This run uses the ASAP7 PDK with modified .lib files. The gates' delay, capacitance and power values were changed, so the results differ from those of the original ASAP7. The other PDK files (.lef, .gds, wire RC) are unchanged.

$ cat src/rtl/serial_addsub.sv
// Bit-serial WIDTH-bit adder/subtractor: one full-adder cell, registered carry, LSB first.
// Optional zero flag output enabled by defining SERIAL_ADDSUB_ZERO_FLAG_EN.
module serial_addsub #(
    parameter int WIDTH = 8
) (
    input  logic             clk,
    input  logic             rst,
    input  logic             start,
    input  logic             sub,
    input  logic [WIDTH-1:0] a,
    input  logic [WIDTH-1:0] b,
    output logic             busy,
    output logic             done,
    output logic [WIDTH-1:0] result,
    output logic             cout,
`ifdef SERIAL_ADDSUB_ZERO_FLAG_EN
    output logic             zero,
`endif
    output logic             overflow
);

    localparam int CW = $clog2(WIDTH);
    localparam logic [CW-1:0] LAST = CW'(WIDTH - 1);

    typedef enum logic [1:0] {
        S_IDLE,
        S_RUN,
        S_DONE
    } state_t;

    state_t           r_state;
    state_t           w_next;
    logic [WIDTH-1:0] r_a;
    logic [WIDTH-1:0] r_b;
    logic [WIDTH-1:0] r_sh;
    logic             r_carry;
    logic [CW-1:0]    r_cnt;
    logic             w_accept;
    logic             w_last;
    logic             w_s;
    logic             w_co;
    logic [WIDTH-1:0] w_sh_next;
`ifdef SERIAL_ADDSUB_ZERO_FLAG_EN
    logic             r_zacc;
`endif

    function automatic logic maj3(input logic x, input logic y, input logic z);
        return (x & y) | (x & z) | (y & z);
    endfunction

    assign w_accept  = (r_state == S_IDLE) && start;
    assign w_last    = (r_state == S_RUN) && (r_cnt == LAST);
    assign w_s       = r_a[0] ^ r_b[0] ^ r_carry;
    assign w_co      = maj3(r_a[0], r_b[0], r_carry);
    assign w_sh_next = {w_s, r_sh[WIDTH-1:1]};

    always_ff @(posedge clk) begin
        if (rst) r_state <= S_IDLE;
        else     r_state <= w_next;
    end

    always_comb begin
        w_next = r_state;
        busy   = 1'b0;
        done   = 1'b0;
        case (r_state)
            S_IDLE: if (start) w_next = S_RUN;
            S_RUN: begin
                busy = 1'b1;
                if (r_cnt == LAST) w_next = S_DONE;
            end
            S_DONE: begin
                busy   = 1'b1;
                done   = 1'b1;
                w_next = S_IDLE;
            end
            default: w_next = S_IDLE;
        endcase
    end

    // Serial datapath: subtraction is a + ~b + 1, the +1 entering as the initial carry.
    always_ff @(posedge clk) begin
        if (rst) begin
            r_a      <= '0;
            r_b      <= '0;
            r_sh     <= '0;
            r_carry  <= 1'b0;
            r_cnt    <= '0;
            result   <= '0;
            cout     <= 1'b0;
            overflow <= 1'b0;
`ifdef SERIAL_ADDSUB_ZERO_FLAG_EN
            r_zacc   <= 1'b0;
            zero     <= 1'b0;
`endif
        end else if (w_accept) begin
            r_a     <= a;
            r_b     <= sub ? ~b : b;
            r_carry <= sub;
            r_cnt   <= '0;
`ifdef SERIAL_ADDSUB_ZERO_FLAG_EN
            r_zacc  <= 1'b1;
`endif
        end else if (r_state == S_RUN) begin
            r_a     <= {1'b0, r_a[WIDTH-1:1]};
            r_b     <= {1'b0, r_b[WIDTH-1:1]};
            r_sh    <= w_sh_next;
            r_carry <= w_co;
            r_cnt   <= r_cnt + 1'b1;
`ifdef SERIAL_ADDSUB_ZERO_FLAG_EN
            r_zacc  <= r_zacc & ~w_s;
`endif
            if (w_last) begin
                // On the MSB cycle r_carry is the carry into the sign bit.
                result   <= w_sh_next;
                cout     <= w_co;
                overflow <= r_carry ^ w_co;
`ifdef SERIAL_ADDSUB_ZERO_FLAG_EN
                zero     <= r_zacc & ~w_s;
`endif
            end
        end
    end

endmodule

$ cat config.mk
export PLATFORM = asap7
export DESIGN_NAME = serial_addsub
export DESIGN_NICKNAME = d
export VERILOG_FILES = /design/src/rtl/serial_addsub.sv
export SDC_FILE = /design/constraint.sdc
export NUM_CORES = 1
export LEC_CHECK = 0
export ABC_AREA = 1
export BUFFER_PORTS_ARGS = -buffer_cell BUFx2_ASAP7_75t_R
export CORE_UTILIZATION = 35
export CORNER = WC
export DETAILED_ROUTE_END_ITERATION = 7
export PLACE_DENSITY = 0.62
export SKIP_CTS_REPAIR_TIMING = 1
export SYNTH_ARGS = -nofsm -noshare
export SYNTH_HDL_FRONTEND = slang
export SYNTH_SLANG_ARGS = --single-unit
export WC_NLDM_LIB_FILES = /design/modified/asap7sc7p5t_AO_RVT_SS_nldm_211120.lib /design/modified/asap7sc7p5t_INVBUF_RVT_SS_nldm_220122.lib /design/modified/asap7sc7p5t_OA_RVT_SS_nldm_211120.lib /design/modified/asap7sc7p5t_SIMPLE_RVT_SS_nldm_211120.lib /design/modified/asap7sc7p5t_SEQ_RVT_SS_nldm_220123.lib
$ cat constraint.sdc
# times in ps, capacitances in fF
create_clock -name clk -period 560 [get_ports clk]
set_input_delay 84 -clock clk [delete_from_list [all_inputs] [get_ports clk]]
set_output_delay 84 -clock clk [all_outputs]
set_load 5 [all_outputs]
$ cat asap7_excerpts/config.mk
# Some lines of asap7/config.mk
# The design's config.mk overrides what is set with ?=.
export DONT_USE_CELLS          = *x1p*_ASAP7* *xp*_ASAP7*
export DONT_USE_CELLS          += SDF* ICG*
export PLACE_DENSITY ?= 0.60
export MIN_ROUTING_LAYER       ?= M2
export MIN_CLK_ROUTING_LAYER   ?= M4
export MAX_ROUTING_LAYER       ?= M7
$ cat asap7_excerpts/tech.lef
# Some lines of asap7/lef/asap7_tech_1x_201209.lef
LAYER M1
  TYPE ROUTING ;
  DIRECTION VERTICAL ;
  PITCH 0.036 ;
  WIDTH 0.018 ;
END M1
LAYER M2
  TYPE ROUTING ;
  DIRECTION HORIZONTAL ;
  WIDTH 0.018 ;
  PITCH 0.045 0.036 ;
END M2
LAYER M3
  TYPE ROUTING ;
  DIRECTION VERTICAL ;
  PITCH 0.036 ;
  WIDTH 0.018 ;
END M3
LAYER M4
  TYPE ROUTING ;
  DIRECTION HORIZONTAL ;
  PITCH 0.048 ;
  WIDTH 0.024 ;
END M4
LAYER M5
  TYPE ROUTING ;
  DIRECTION VERTICAL ;
  PITCH 0.048 ;
  WIDTH 0.024 ;
END M5
LAYER M6
  TYPE ROUTING ;
  DIRECTION HORIZONTAL ;
  PITCH 0.064 ;
  WIDTH 0.032 ;
END M6
LAYER M7
  TYPE ROUTING ;
  DIRECTION VERTICAL ;
  PITCH 0.064 ;
  WIDTH 0.032 ;
  TYPE ROUTING ;
  DIRECTION VERTICAL ;
END M7
# Some lines of asap7/lef/asap7sc7p5t_28_R_1x_220121a.lef
SITE asap7sc7p5t
  CLASS CORE ;
  SIZE 0.054 BY 0.270 ;
END asap7sc7p5t
$ cat asap7_excerpts/setRC.tcl
# Some lines of asap7/setRC.tcl
# kohm/um and fF/um, for estimates until the routed wires are extracted.
set_layer_rc -layer M2 -resistance 4.62311E-02 -capacitance 1.84542E-01
set_layer_rc -layer M3 -resistance 3.63251E-02 -capacitance 1.53955E-01
set_layer_rc -layer M4 -resistance 2.03083E-02 -capacitance 1.89434E-01
set_layer_rc -layer M5 -resistance 1.93005E-02 -capacitance 1.71593E-01
set_layer_rc -layer M6 -resistance 1.18619E-02 -capacitance 1.76146E-01
set_layer_rc -layer M7 -resistance 1.25311E-02 -capacitance 1.47030E-01
set_wire_rc -signal -resistance 3.23151E-02 -capacitance 1.73323E-01
set_wire_rc -clock -resistance 5.13971E-02 -capacitance 1.44549E-01
$ cat asap7_excerpts/modified/cells.lib
/* modified .lib (not the original values) */
/* Excerpt of the modified library that the flow read. Cells: for some kinds of gate, the type with
   the most instances after synthesis (run 1). It also covers part of the worst setup path after
   synthesis (run 1). Delay tables are given for some arcs of that path, cut to the rows and columns
   near its slews and loads. Further tables are examples, with their first few index points only.
   All files have the units and conditions of the first. Other cells, attributes and tables are
   omitted. */
/* /design/modified/asap7sc7p5t_AO_RVT_SS_nldm_211120.lib (modified) */
library (asap7sc7p5t_AO_RVT_SS_nldm_211120) {
  delay_model : table_lookup;
  capacitive_load_unit (1,ff);
  leakage_power_unit : "1pW";
  time_unit : "1ps";
  voltage_unit : "1V";
  nom_voltage : 0.63;
  lu_table_template (delay_template_7x7_x1) {
    variable_1 : input_net_transition;
    variable_2 : total_output_net_capacitance;
  }
  power_lut_template (power_template_7x7_x1) {
    variable_1 : input_transition_time;
    variable_2 : total_output_net_capacitance;
  }
  cell (AOI21x1_ASAP7_75t_R) {
    area : 0.11664;
    leakage_power () {
      value : 2441.84;
    }
    pin (Y) {
      direction : output;
      function : "(!A1 * !B) + (!A2 * !B)";
      timing () {
        related_pin : "A1";
        timing_sense : negative_unate;
        timing_type : combinational;
        cell_rise (delay_template_7x7_x1) {
          index_1 ("5, 10");
          index_2 ("0.36, 0.72");
          values ( \
            "16.8623, 20.3038", \
            "18.5268, 21.9933" \
          );
        }
      }
      internal_power () {
        related_pin : "B";
        when : "(!A1 * !A2)";
        rise_power (power_template_7x7_x1) {
          index_1 ("5, 10");
          index_2 ("0.36, 0.72, 1.44");
          values ( \
            "0.156509, 0.158425, 0.160289", \
            "0.153811, 0.154828, 0.157466" \
          );
        }
      }
    }
    pin (A1) {
      direction : input;
      capacitance : 0.916211;
      rise_capacitance : 0.908521;
      fall_capacitance : 0.916211;
    }
    pin (A2) {
      direction : input;
      capacitance : 0.787963;
      rise_capacitance : 0.787963;
      fall_capacitance : 0.785962;
    }
    pin (B) {
      direction : input;
      capacitance : 0.949051;
      rise_capacitance : 0.949051;
      fall_capacitance : 0.947174;
    }
  }
}
/* /design/modified/asap7sc7p5t_INVBUF_RVT_SS_nldm_220122.lib (modified) */
library (asap7sc7p5t_INVBUF_RVT_SS_nldm_211120) {
  lu_table_template (delay_template_7x7_x1) {
    variable_1 : input_net_transition;
    variable_2 : total_output_net_capacitance;
  }
  cell (BUFx2_ASAP7_75t_R) {
    area : 0.0729;
    leakage_power () {
      value : 4526.16;
    }
    pin (Y) {
      direction : output;
      function : "A";
    }
    pin (A) {
      direction : input;
      capacitance : 0.55715;
      rise_capacitance : 0.55715;
      fall_capacitance : 0.557013;
    }
  }
  cell (BUFx3_ASAP7_75t_R) {
    area : 0.08748;
    pin (Y) {
      direction : output;
      function : "A";
      timing () {
        related_pin : "A";
        timing_sense : positive_unate;
        timing_type : combinational;
        cell_rise (delay_template_7x7_x1) {
          index_1 ("40, 80");
          index_2 ("5.76, 11.52, 23.04");
          values ( \
            "74.4077, 95.6422, 137.381", \
            "91.2643, 112.661, 154.251" \
          );
        }
      }
    }
    pin (A) {
      direction : input;
      capacitance : 0.646478;
      rise_capacitance : 0.646422;
      fall_capacitance : 0.646478;
    }
  }
  cell (BUFx6f_ASAP7_75t_R) {
    area : 0.1458;
    pin (Y) {
      direction : output;
      function : "A";
      timing () {
        related_pin : "A";
        timing_sense : positive_unate;
        timing_type : combinational;
        cell_rise (delay_template_7x7_x1) {
          index_1 ("10, 20, 40, 80");
          index_2 ("5.76, 11.52, 23.04");
          values ( \
            "44.1633, 55.3595, 76.7474", \
            "50.1421, 61.337, 82.6782", \
            "61.1715, 72.5276, 93.8537", \
            "77.0952, 88.6126, 110.022" \
          );
        }
      }
    }
    pin (A) {
      direction : input;
      capacitance : 1.23116;
      rise_capacitance : 1.23116;
      fall_capacitance : 1.22982;
    }
  }
  cell (INVx1_ASAP7_75t_R) {
    area : 0.04374;
    leakage_power () {
      value : 1704.25;
    }
    pin (Y) {
      direction : output;
      function : "!A";
    }
    pin (A) {
      direction : input;
      capacitance : 0.584554;
      rise_capacitance : 0.584554;
      fall_capacitance : 0.583893;
    }
  }
  cell (INVx3_ASAP7_75t_R) {
    area : 0.0729;
    pin (Y) {
      direction : output;
      function : "!A";
      timing () {
        related_pin : "A";
        timing_sense : negative_unate;
        timing_type : combinational;
        cell_rise (delay_template_7x7_x1) {
          index_1 ("80, 160");
          index_2 ("1.44, 2.88");
          values ( \
            "34.788, 46.6637", \
            "45.0968, 61.5861" \
          );
        }
      }
    }
    pin (A) {
      direction : input;
      capacitance : 1.65859;
      rise_capacitance : 1.65859;
      fall_capacitance : 1.6562;
    }
  }
}
/* /design/modified/asap7sc7p5t_OA_RVT_SS_nldm_211120.lib (modified) */
library (asap7sc7p5t_OA_RVT_SS_nldm_211120) {
  lu_table_template (delay_template_7x7_x1) {
    variable_1 : input_net_transition;
    variable_2 : total_output_net_capacitance;
  }
  cell (OAI21x1_ASAP7_75t_R) {
    area : 0.11664;
    leakage_power () {
      value : 2539.25;
    }
    pin (Y) {
      direction : output;
      function : "(!A1 * !A2) + (!B)";
      timing () {
        related_pin : "A1";
        timing_sense : negative_unate;
        timing_type : combinational;
        cell_rise (delay_template_7x7_x1) {
          index_1 ("5, 10");
          index_2 ("0.72, 1.44, 2.88");
          values ( \
            "25.2372, 33.0465, 48.4252", \
            "27.5932, 35.3654, 50.8547" \
          );
        }
      }
    }
    pin (A1) {
      direction : input;
      capacitance : 1.01796;
      rise_capacitance : 1.01796;
      fall_capacitance : 1.0083;
    }
    pin (A2) {
      direction : input;
      capacitance : 0.865623;
      rise_capacitance : 0.865623;
      fall_capacitance : 0.863774;
    }
    pin (B) {
      direction : input;
      capacitance : 1.15588;
      rise_capacitance : 1.15497;
      fall_capacitance : 1.15588;
    }
  }
}
/* /design/modified/asap7sc7p5t_SIMPLE_RVT_SS_nldm_211120.lib (modified) */
library (asap7sc7p5t_SIMPLE_RVT_SS_nldm_211120) {
  lu_table_template (delay_template_7x7_x1) {
    variable_1 : input_net_transition;
    variable_2 : total_output_net_capacitance;
  }
  power_lut_template (power_template_7x7_x1) {
    variable_1 : input_transition_time;
    variable_2 : total_output_net_capacitance;
  }
  cell (AND2x2_ASAP7_75t_R) {
    area : 0.08748;
    pin (Y) {
      direction : output;
      function : "(A * B)";
      timing () {
        related_pin : "B";
        timing_sense : positive_unate;
        timing_type : combinational;
        cell_rise (delay_template_7x7_x1) {
          index_1 ("40, 80");
          index_2 ("1.44, 2.88, 5.76");
          values ( \
            "43.4615, 49.7257, 60.818", \
            "53.6891, 60.1382, 71.4434" \
          );
        }
      }
    }
    pin (A) {
      direction : input;
      capacitance : 0.407221;
      rise_capacitance : 0.407221;
      fall_capacitance : 0.39781;
    }
    pin (B) {
      direction : input;
      capacitance : 0.446253;
      rise_capacitance : 0.445798;
      fall_capacitance : 0.446253;
    }
  }
  cell (AND3x1_ASAP7_75t_R) {
    area : 0.08748;
    leakage_power () {
      value : 1960.14;
    }
    pin (Y) {
      direction : output;
      function : "(A * B * C)";
    }
    pin (A) {
      direction : input;
      capacitance : 0.499288;
      rise_capacitance : 0.497812;
      fall_capacitance : 0.499288;
    }
    pin (B) {
      direction : input;
      capacitance : 0.465131;
      rise_capacitance : 0.465131;
      fall_capacitance : 0.456805;
    }
    pin (C) {
      direction : input;
      capacitance : 0.464412;
      rise_capacitance : 0.464412;
      fall_capacitance : 0.454478;
    }
  }
  cell (FAx1_ASAP7_75t_R) {
    area : 0.20412;
    leakage_power () {
      value : 7759.99;
    }
    pin (CON) {
      direction : output;
      function : "(!A * !B) + (!A * !CI) + (!B * !CI)";
      timing () {
        related_pin : "A";
        timing_sense : negative_unate;
        timing_type : combinational;
        cell_rise (delay_template_7x7_x1) {
          index_1 ("5, 10");
          index_2 ("0.72, 1.44, 2.88");
          values ( \
            "29.3143, 38.6923, 57.2906", \
            "31.0267, 40.4333, 59.0762" \
          );
        }
      }
    }
    pin (SN) {
      direction : output;
      function : "(A * B * !CI) + (A * !B * CI) + (!A * B * CI) + (!A * !B * !CI)";
    }
    pin (A) {
      direction : input;
      capacitance : 1.69823;
      rise_capacitance : 1.69823;
      fall_capacitance : 1.6949;
    }
    pin (B) {
      direction : input;
      capacitance : 1.85817;
      rise_capacitance : 1.85714;
      fall_capacitance : 1.85817;
    }
    pin (CI) {
      direction : input;
      capacitance : 1.41006;
      rise_capacitance : 1.40542;
      fall_capacitance : 1.41006;
    }
  }
  cell (NAND2x1_ASAP7_75t_R) {
    area : 0.08748;
    leakage_power () {
      value : 1519.65;
    }
    pin (Y) {
      direction : output;
      function : "(!A) + (!B)";
      timing () {
        related_pin : "A";
        timing_sense : negative_unate;
        timing_type : combinational;
        cell_rise (delay_template_7x7_x1) {
          index_1 ("5, 10, 20");
          index_2 ("0.72, 1.44");
          values ( \
            "17.8135, 23.4619", \
            "19.7702, 25.4671", \
            "23.9802, 29.6425" \
          );
        }
      }
      internal_power () {
        related_pin : "B";
        rise_power (power_template_7x7_x1) {
          index_1 ("5, 10");
          index_2 ("0.72, 1.44, 2.88");
          values ( \
            "0.188897, 0.194806, 0.199104", \
            "0.181139, 0.188538, 0.193662" \
          );
        }
      }
    }
    pin (A) {
      direction : input;
      capacitance : 0.91565;
      rise_capacitance : 0.91565;
      fall_capacitance : 0.883496;
    }
    pin (B) {
      direction : input;
      capacitance : 0.9152;
      rise_capacitance : 0.915108;
      fall_capacitance : 0.9152;
    }
  }
  cell (NOR3x1_ASAP7_75t_R) {
    area : 0.16038;
    leakage_power () {
      value : 2189.34;
    }
    pin (Y) {
      direction : output;
      function : "(!A * !B * !C)";
      timing () {
        related_pin : "A";
        timing_sense : negative_unate;
        timing_type : combinational;
        cell_rise (delay_template_7x7_x1) {
          index_1 ("5, 10");
          index_2 ("0.72, 1.44");
          values ( \
            "19.5938, 26.3834", \
            "21.0964, 27.9596" \
          );
        }
      }
    }
    pin (A) {
      direction : input;
      capacitance : 1.06352;
      rise_capacitance : 1.06352;
      fall_capacitance : 1.05948;
    }
    pin (B) {
      direction : input;
      capacitance : 1.03092;
      rise_capacitance : 1.00002;
      fall_capacitance : 1.03092;
    }
    pin (C) {
      direction : input;
      capacitance : 0.992122;
      rise_capacitance : 0.955159;
      fall_capacitance : 0.992122;
    }
  }
  cell (OR2x2_ASAP7_75t_R) {
    area : 0.08748;
    leakage_power () {
      value : 3955.95;
    }
    pin (Y) {
      direction : output;
      function : "(A) + (B)";
      timing () {
        related_pin : "B";
        timing_sense : positive_unate;
        timing_type : combinational;
        cell_rise (delay_template_7x7_x1) {
          index_1 ("40, 80, 160");
          index_2 ("1.44, 2.88, 5.76");
          values ( \
            "45.7858, 52.2217, 63.9577", \
            "58.5271, 65.2378, 77.0855", \
            "76.4183, 83.4904, 95.7278" \
          );
        }
      }
    }
    pin (A) {
      direction : input;
      capacitance : 0.539259;
      rise_capacitance : 0.529693;
      fall_capacitance : 0.539259;
    }
    pin (B) {
      direction : input;
      capacitance : 0.554976;
      rise_capacitance : 0.554976;
      fall_capacitance : 0.553829;
    }
  }
  cell (XOR2x2_ASAP7_75t_R) {
    area : 0.16038;
    leakage_power () {
      value : 5628.52;
    }
    pin (Y) {
      direction : output;
      function : "(A * !B) + (!A * B)";
      timing () {
        related_pin : "A";
        timing_sense : positive_unate;
        timing_type : combinational;
        when : "!B";
        cell_rise (delay_template_7x7_x1) {
          index_1 ("5, 10");
          index_2 ("1.44, 2.88, 5.76");
          values ( \
            "39.5239, 46.8292, 59.4163", \
            "41.2666, 48.5564, 61.1346" \
          );
        }
      }
    }
    pin (A) {
      direction : input;
      capacitance : 0.881145;
      rise_capacitance : 0.814847;
      fall_capacitance : 0.881145;
    }
    pin (B) {
      direction : input;
      capacitance : 0.937202;
      rise_capacitance : 0.937202;
      fall_capacitance : 0.928878;
    }
  }
}
/* /design/modified/asap7sc7p5t_SEQ_RVT_SS_nldm_220123.lib (modified) */
library (asap7sc7p5t_SEQ_RVT_SS_nldm_220123) {
  lu_table_template (delay_template_7x7) {
    variable_1 : input_net_transition;
    variable_2 : total_output_net_capacitance;
  }
  power_lut_template (passive_power_template_7x1) {
    variable_1 : input_transition_time;
  }
  cell (DFFHQNx1_ASAP7_75t_R) {
    area : 0.2916;
    leakage_power () {
      value : 6202.03;
    }
    pin (QN) {
      direction : output;
      function : "IQN";
      timing () {
        related_pin : "CLK";
        timing_sense : non_unate;
        timing_type : rising_edge;
        cell_fall (delay_template_7x7) {
          index_1 ("5, 10");
          index_2 ("2.88, 5.76");
          values ( \
            "140.011, 169.522", \
            "142.834, 172.354" \
          );
        }
      }
    }
    pin (CLK) {
      direction : input;
      capacitance : 0.388575;
      rise_capacitance : 0.388513;
      fall_capacitance : 0.388575;
      internal_power () {
        when : "(!D * !QN)";
        fall_power (passive_power_template_7x1) {
          index_1 ("5, 10");
          values ( \
            "0.47838, 0.476151" \
          );
        }
      }
    }
    pin (D) {
      direction : input;
      capacitance : 0.456512;
      rise_capacitance : 0.456512;
      fall_capacitance : 0.451232;
    }
    ff (IQN,IQNN) {
      clocked_on : "CLK";
      next_state : "!D";
    }
  }
}
Results with the modified .lib:
# The excerpt's cells in the synthesized netlist (run 1)
synth_cell_usage:
  columns: ["lib_cell", "n", "total_area_um2"]
  rows:
  - ["NAND2x1", 54, 4.724]
  - ["INVx1", 46, 2.012]
  - ["AOI21x1", 43, 5.016]
  - ["DFFHQNx1", 39, 11.372]
  - ["AND3x1", 14, 1.225]
  - ["XOR2x2", 9, 1.443]
  - ["BUFx2", 7, 0.510]
  - ["BUFx3", 5, 0.437]
  - ["BUFx6f", 3, 0.437]
  - ["AND2x2", 3, 0.262]
  - ["FAx1", 1, 0.204]
  - ["NOR3x1", 1, 0.160]
  - ["OAI21x1", 1, 0.117]
  - ["OR2x2", 1, 0.087]
  - ["INVx3", 1, 0.073]
  - ["types not in the excerpt (7)", 27, 3.674]
  - ["total", 255, 31.755]

# Cell delays on the worst setup path before layout (run 1)
# No wires, ideal clock.
synth_launch:
  path_type: "reg2out"
  launch_clock_arrival_ps: 0.0
synth_path_arcs:
  columns: ["lib_cell", "arc", "edges", "input_slew_ps", "load_fF", "cell_delay_ps", "out_arrival_ps"]
  rows:
  - ["DFFHQNx1", "CLK -> QN", "rise -> fall", 0.0, 3.17, 140.1, 140.1]
  - ["INVx3", "A -> Y", "fall -> rise", 89.3, 2.35, 43.9, 184.0]
  - ["AND2x2", "B -> Y", "rise -> rise", 54.6, 1.23, 46.3, 230.3]
  - ["BUFx6f", "A -> Y", "rise -> rise", 21.6, 10.23, 59.7, 290.0]
  - ["BUFx3", "A -> Y", "rise -> rise", 51.0, 7.96, 87.2, 377.2]
  - ["OR2x2", "B -> Y", "rise -> rise", 74.3, 5.00, 72.1, 449.3]
synth_path_end:
  arrival_ps: 449.3
  required_ps: 476.0
  setup_slack_ps: 26.7

Results with the modified .lib:
==> results of run 1 <==
## how the worst max path moves through the flow
| stage | startpoint | endpoint | slack (ps) | depth (start not counted) |
|---|---|---|---|---|
| 2_1_floorplan | r_state[0] | busy | 27 | 5 |
| 3_3_place_gp | r_state[1] | r_cnt[2] | 31 | 4 |
| 3_5_place_dp | r_state[1] | r_cnt[2] | 21 | 4 |
| 4_1_cts | r_state[0] | busy | -137 | 4 |
| 5_1_grt | r_state[0] | busy | -82 | 4 |
| 6_report | r_state[0] | busy | -57 | 4 |
## sequential cells by signal, summed over array words and instances, names as in the netlist
| register | cells |
|---|---|
| overflow | 1 |
| r_carry | 1 |
| r_cnt | 3 |
| cout | 1 |
| r_sh | 7 |
| result | 8 |
| r_a | 8 |
| r_state | 2 |
| r_b | 8 |
## cells by family after synthesis
group	Yosys count	share of synthesized area, %
XOR/XNOR	9	4.55
flip-flops	39	35.8
adder cells (fa/ha/maj)	1	0.643
buffers and inverters	63	11.3
AND/OR/NAND/NOR	91	29.0
AO/OA/AOI/OAI	52	18.7
## routing by layer
metal  global-route usage, %  part of all wire (%)  up-vias
M7                         0                     0        -
M6                         0                     0        0
M5                      1.55                   3.4        0
M4                      1.79                   4.8       20
M3                      9.35                    47       62
M2                      10.9                    45     1050
M1                         -                     -      877
## where the power goes
group | total, mW | leakage, nW | internal (mW) | switching [mW]
clock | 0.0324 | 19.8 | 0.0112 | 0.0211
combinational | 0.0275 | 542 | 0.0125 | 0.0144
sequential | 0.0747 | 205 | 0.0730 | 0.00154
total | 0.135 | 767 | 0.0967 | 0.0371
## layout make-up
cell class              count  area [µm²]  area share, %
flip-flops and latches     39        11.4           30.2
multi-input cells         154        17.2           45.6
repair buffers             54        4.42           11.7
clock inverters             3       0.233          0.619
inverters                  47        2.08           5.54
well taps                  68        1.98           5.27
clock buffers               5       0.365          0.968
## layout by cell type (no fill, tap or decap)
cell,instances
AND2x2,2
AND2x4,1
AND3x1,14
AND4x1,1
AO21x1,6
AOI211x1,1
AOI21x1,43
BUFx2,48
BUFx3,4
BUFx4f,2
BUFx5,1
BUFx6f,4
DFFHQNx1,38
DFFHQNx2,1
FAx1,1
INVx1,46
INVx3,3
INVx4,1
NAND2x1,54
NAND2x2,1
NAND3x1,15
NAND3x2,1
NOR2x2,1
NOR3x1,1
OA21x2,1
OAI21x1,1
OR2x2,1
XOR2x2,9
## worst min-delay path, stage by stage
cell and delay [ps]:
BUFx2 39, INVx1 23, NAND2x1 18, NAND2x1 22, AOI21x1 19
## per-stage QoR
step                power, mW  std cells
floorplan              0.0986        255
global placement        0.103        350
detailed placement      0.103        350
CTS                     0.134        358
global route            0.140        370
finish                  0.135        370
==> impl_results.md, run 1 <==
* CP required at 476 ps
* CP max FO at 5
* Num ports at 32
* WL M2 at 225 µm
* F_max at 1620 MHz
* Relative slew slack at 50.4%
* Row count at 34
* Detailed Route Iter0 Violations at 31
* Mean number of vias per cell at 5.43
* Clk_skew at 14.7 ps
* Gpl congestion at 0.501
* Fillcell total at 477
* CP max stage cell: DFFHQNx1
* Place WS at 20.7 ps
* Die ar. at 133 µm²
* WS Path Type: reg -> out
* Nets at 322
* Yosys reg bits at 39
* Design area at 37.7 µm²
* Max-cap viol count at 0
* Synthesized area at 31.8 µm²
* Critical R2R Launch: r_state[1]
* Final Hold Vio Count at 0
* Detailed Route WL at 501 µm
* Dpl cell area at 35.7 µm²
* CP bufs+invs at 2
* Worst setup EP type: output pin
* Hold path cells at 5
* N_diodes at 0
* Worst hold start: a[5]
* Reg2Reg Depth at 5
* DRC at 0
* Setup TNS at -445 ps
* Worst Hold End: r_a[5]
* Reg clk slew, reported paths at 94 ps
* Die width at 11.5 µm
* Vias at 2,009
* Clock tree from TritonCTS: built
* Post-Route Utilization at 43.4%
* Initial DRT Pass Iterations at 4
* DP HPWL at 367 µm
* Starting Density at 36.6%
* Core ar. at 86.8 µm²
* Port bufs at 31
* Antenna-violating nets left at 0
* Area grow syn2layout at 18.6%
* Hold Crit Class: in -> reg
* Critical path cell sequence: INVx3 > NOR2x2 > OR2x2 > BUFx6f
* Worst skew pair latency at 145 ps
* Register area share after synthesis at 35.8%
* Share of the synthesized area in the top cell type at 35.8%
* Synth Net Count at 276
* Fin crit share at 110%
* Delay-heaviest family, CP: flip-flops
* Root Driver: BUFx2
* Largest stage delay on the critical path at 179 ps
* Worst hold slack at 2.81 ps
* Failing checks: negative setup slack
* Mapped Cells at 255
* All-Layer GR Usage at 4.82%
* YS warnings at 1
* Crit path launch type: flip-flop
* RSZ-0062 raised after global routing: yes
* Top-count cell post-synth: NAND2x1
* WL M4 at 24 µm
* Vias in the first global route at 1,967
* Die height at 11.5 µm
* Arr. time, crit path at 533 ps
* Wire length on M3 at 234 µm
* Final worst path period need at 617 ps
* Synth area leader: DFFHQNx1
* Synth cell count leaders: NAND2x1 (54), INVx1 (46), AOI21x1 (43)
* Sink Count at 39
* Number of distinct library cells after synthesis at 22
* Final setup viols at 15
* Status: complete, but fails checks
* Largest net degree at the start of global routing at 21
* CTS buffer count at 5
* Final Max Slew Viols at 0
* Global-route wire length before repair at 845 µm
* Most area-consuming cells after synthesis: DFFHQNx1 (36%), AOI21x1 (16%), NAND2x1 (15%)
* Worst vdd ir at 0.944 mV
* Drt wl/cell at 1.35 µm
* Worst r2r dst: r_b[0]
* Worst-Margin Slew at 159 ps
* Total gr overflow at 0
* Htree depth at 2
* Ys flop type: DFFHQNx1
* Syn Area/Cell at 0.125 µm²
* Final worst slack at -57.2 ps
* Worst reg2reg setup slack at -44 ps
* Maximum clock path buffer count at 2
* Lkg Pwr at 767 nW
* Async set or reset register ratio after synthesis at 0%
* Layout cell share with drive strength beyond 1 at 26.8%
* PwrDens at 3570 nW/µm²
No activity file was read; power rests on OpenSTA's default activity.
==> run 2, diff against run 1 <==
SKIP_LAST_GASP = 1   (was unset)
Results with the modified .lib:
==> impl_results.md, run 2 (synthesized netlist as in run 1, its figures left out) <==
* Final setup viols at 12
* Vias at 2,007
* Num ports at 32
* Worst vdd ir at 0.950 mV
* Detailed Route WL at 499 µm
* Wire length on M3 at 234 µm
* Port bufs at 31
* Final Max Slew Viols at 0
* Reg clk slew, reported paths at 95 ps
* Status: complete, but fails checks
* Critical R2R Launch: r_state[1]
* Critical path cell sequence: INVx3 > NOR2x2 > OR2x2 > BUFx6f
* N_diodes at 0
* Global-route wire length before repair at 845 µm
* Htree depth at 2
* CP bufs+invs at 2
* Failing checks: negative setup slack
* Layout cell share with drive strength beyond 1 at 26.8%
* Dpl cell area at 35.7 µm²
* Fillcell total at 477
* Largest stage delay on the critical path at 180 ps
* Sink Count at 39
* Final worst slack at -57.8 ps
* Fin crit share at 110%
* Gpl congestion at 0.501
* Clk_skew at 14.7 ps
* Relative slew slack at 50.1%
* CTS buffer count at 5
* Biggest regs: r_a (8), r_b (8), result (8)
* PwrDens at 3580 nW/µm²
* PnR Total Power at 0.135 mW
* Die width at 11.5 µm
* Mean number of vias per cell at 5.42
* Largest net degree at the start of global routing at 21
* Lkg Pwr at 765 nW
* WL M2 at 222 µm
* Antenna-violating nets left at 0
* Delay-heaviest family, CP: flip-flops
* Root Driver: BUFx2
* Total gr overflow at 0
* Crit path launch type: flip-flop
* Worst setup EP type: output pin
* Die ar. at 133 µm²
* Nets at 322
* Worst hold slack at 1.67 ps
* RSZ-0062 raised after global routing: yes
* Core ar. at 86.8 µm²
* Highest metal used: M5
* Area grow syn2layout at 18.5%
* Worst reg2reg setup slack at -53 ps
* Final Hold Vio Count at 0
* Worst-Margin Slew at 160 ps
* Commonest non-fill, non-tap cell in the layout: NAND2x1
* Final worst path period need at 618 ps
* Detailed Route Iter0 Violations at 26
* WL M4 at 25 µm
* Vias in the first global route at 1,967
* DRC at 0
* Worst hold start: a[5]
* Drt wl/cell at 1.35 µm
* Starting Density at 36.6%
* CP required at 476 ps
* WS Path Type: reg -> out
* Arr. time, crit path at 534 ps
* Clock tree from TritonCTS: built
* CP max stage cell: DFFHQNx1
* CP max FO at 5
* Initial DRT Pass Iterations at 3
* Maximum clock path buffer count at 2
* Most frequent cells in the layout: NAND2x1 (54), BUFx2 (48), INVx1 (46)
* Hold Crit Class: in -> reg
* Crit. Startpoint: r_state[0]
* F_max at 1620 MHz
* Max-cap viol count at 0
* Row count at 34
* Die height at 11.5 µm
* Design area at 37.6 µm²
* All-Layer GR Usage at 4.82%
* DP HPWL at 367 µm
* Worst skew pair latency at 145 ps
run 2: layer usage:
metal / global-route usage [%] / vias up
M4: 1.79 / 20
M1: - / 877
M2: 10.9 / 1044
M7: 0 / -
M6: 0 / 0
M5: 1.55 / 0
M3: 9.35 / 66
run 2: layout make-up:
| class | instances | area (µm²) | share of cell area (%) |
|---|---|---|---|
| multi-input cells | 154 | 17.2 | 45.7 |
| flip-flops and latches | 39 | 11.4 | 30.3 |
| repair buffers | 54 | 4.39 | 11.7 |
| inverters | 47 | 2.08 | 5.54 |
| well taps | 68 | 1.98 | 5.27 |
| clock buffers | 5 | 0.365 | 0.969 |
| clock inverters | 3 | 0.233 | 0.620 |
run 2: worst paths after layout:
check	cells past startpoint	to
worst max-delay path	4	busy
worst min-delay path	5	r_a[5]
worst max register to register	5	r_b[0]
worst min register to register	1	r_sh[2]
run 2: per-stage QoR:
stage          setup TNS (ps)  utilization (%)  setup WS (ps)  std cells
2_1_floorplan               0                -           26.7        255
3_3_place_gp                0             41.1           30.9        350
3_5_place_dp                0             41.1           20.7        350
4_1_cts                  -222             41.8           -137        358
5_1_grt                  -939             43.4          -81.9        370
6_report                 -512             43.4          -57.8        370
run 2: where the power goes:
group	internal [mW]	switching, mW	leakage (nW)
logic	0.0125	0.0144	541
registers	0.0730	0.00154	205
clock network	0.0113	0.0213	19.8
run 2: worst reg2reg max path, stage by stage, from the launching register on:
cell	delay, ps
DFFHQNx2	187
BUFx2	107
AND3x1	96
BUFx3	111
AOI21x1	43
AOI21x1	32
==> run 3, diff against run 2 <==
ABC_AREA = unset   (was 1)
ABC_CLOCK_PERIOD_IN_PS = 560   (was unset)
Results with the modified .lib:
==> impl_results.md, run 3 <==
* Num ports at 32
* Most area-consuming cells after synthesis: DFFHQNx1 (42%), OA211x2 (7.2%), BUFx6f (6.4%)
* Clk_skew at 13.6 ps
* Initial DRT Pass Iterations at 4
* Crit path launch type: flip-flop
* Layout cell share with drive strength beyond 1 at 43.5%
* Final worst path period need at 633 ps
* Reg clk slew, reported paths at 87 ps
* Fin crit share at 113%
* Die width at 10.8 µm
* Hold Crit Class: in -> reg
* Final Hold Vio Count at 0
* WS Path Type: reg -> out
* Worst setup EP type: output pin
* Synth Net Count at 225
* Mapped Cells at 204
* Detailed Route WL at 419 µm
* PnR Total Power at 0.130 mW
* Row count at 32
* RSZ-0062 raised after global routing: yes
* Root Driver: BUFx2
* Final setup viols at 13
* Synth area leader: DFFHQNx1
* Global-route wire length before repair at 711 µm
* Worst r2r dst: r_a[2]
* Syn Area/Cell at 0.134 µm²
* Critical R2R Launch: r_state[1]
* Worst vdd ir at 1.11 mV
* Relative slew slack at 46.8%
* CP required at 476 ps
* Vias at 1,704
* Sink Count at 39
* Hold path cells at 3
* Antenna-violating nets left at 0
* Failing checks: negative setup slack
* Status: complete, but fails checks
* Worst skew pair latency at 142 ps
* PwrDens at 4280 nW/µm²
* Maximum clock path buffer count at 2
* Worst-Margin Slew at 170 ps
* YS warnings at 1
* Final Max Slew Viols at 0
* Die height at 10.8 µm
* Synthesized area at 27.4 µm²
* Number of distinct library cells after synthesis at 28
* Die ar. at 118 µm²
* Async set or reset register ratio after synthesis at 0%
* Clock tree from TritonCTS: built
* Detailed Route Iter0 Violations at 35
* Htree depth at 2
* Core ar. at 76.0 µm²
* Design area at 30.4 µm²
* CTS buffer count at 5
* Worst reg2reg setup slack at -19 ps
* Top-count cell post-synth: DFFHQNx1
* Register area share after synthesis at 41.5%
* Vias in the first global route at 1,589
* Share of the synthesized area in the top cell type at 41.5%
* Starting Density at 36.0%
* Dpl cell area at 29.0 µm²
* Area grow syn2layout at 11.1%
* Commonest non-fill, non-tap cell in the layout: BUFx2
* F_max at 1580 MHz
* Mean number of vias per cell at 5.76
* Arr. time, crit path at 549 ps
* Total gr overflow at 0
* N_diodes at 0
* Lkg Pwr at 679 nW
* Final worst slack at -73.0 ps
* DP HPWL at 300 µm
* DRC at 0
* Drt wl/cell at 1.42 µm
* CP max FO at 8
* Yosys reg bits at 39
* CP Capture Point: busy
* Largest net degree at the start of global routing at 23
* Nets at 253
* Biggest regs: r_a (8), r_b (8), result (8)
* Max-cap viol count at 0
* Ys flop type: DFFHQNx1
* Synth cell count leaders: DFFHQNx1 (39), INVx1 (38), OA211x2 (17)
* Most frequent cells in the layout: BUFx2 (52), DFFHQNx1 (39), INVx1 (38)
* Reg2Reg Depth at 6
* Gpl congestion at 0.505
* Port bufs at 31
* Crit. Startpoint: r_state[1]
* All-Layer GR Usage at 4.57%
[run 3: how the worst min path moves through the flow]
stage / startpoint / to / slack (ps)
6_report: a[1] / r_a[1] / 10
4_1_cts: a[7] / r_a[7] / -28
2_1_floorplan: rst / r_a[7] / 76
3_3_place_gp: r_cnt[2] / r_cnt[2] / 139
5_1_grt: a[1] / r_a[1] / 0.03
3_5_place_dp: r_cnt[2] / r_cnt[2] / 139
[run 3: routing by layer]
metal | up-vias | wire, µm | global-route usage, %
M1 | 715 | - | -
M2 | 891 | 180 | 10.6
M3 | 81 | 188 | 8.05
M4 | 17 | 40 | 2.44
M5 | 0 | 10 | 1.39
M6 | 0 | 0 | 0
M7 | - | 0 | 0
[run 3: power by group]
| part | total, mW | internal, mW | switching, mW | leakage (nW) |
|---|---|---|---|---|
| logic | 0.0208 | 0.0113 | 0.00901 | 454 |
| registers | 0.0748 | 0.0733 | 0.00135 | 204 |
| clock network | 0.0346 | 0.0156 | 0.0190 | 20.9 |
| total | 0.130 | 0.100 | 0.0294 | 679 |
[run 3: cell families after synthesis]
kind of cell | count (synthesis) | synth area share (%)
and+or+nand+nor | 31 | 10.1
adders and majority gates | 1 | 0.745
AOI/OAI and AO/OA | 55 | 23.9
buffers and inverters | 68 | 17.9
DFF | 39 | 41.5
xor gates and xnor gates | 10 | 5.86
[run 3: layout make-up]
class / instances / area [µm²]
Tap cell: 64 / 1.87
Sequential cell: 39 / 11.4
Clock inverter: 1 / 0.0583
Timing Repair Buffer: 49 / 3.66
Multi-Input combinational cell: 97 / 11.2
Inverter: 40 / 1.78
Clock buffer: 6 / 0.539
Fill cell: 400 / 45.6
[run 3: critical path, cell delays in order, from the launching register on]
cell	delay, ps
DFFHQNx1	174
BUFx3	85
AND2x4	45
OR2x2	48
BUFx6f	53
[run 3: metrics by stage]
step                      cells  hold WS, ps  TNS [ps]  utilization (%)  setup slack [ps]
after floorplan             204         76.2    -0.589                -            -0.279
after global placement      280          139         0             38.2              48.2
after detailed placement    280          139         0             38.2              44.0
after CTS                   287        -28.1      -147             39.0              -140
after global routing        296       0.0270      -443             40.0             -93.3
final                       296         10.3      -215             40.0             -73.0
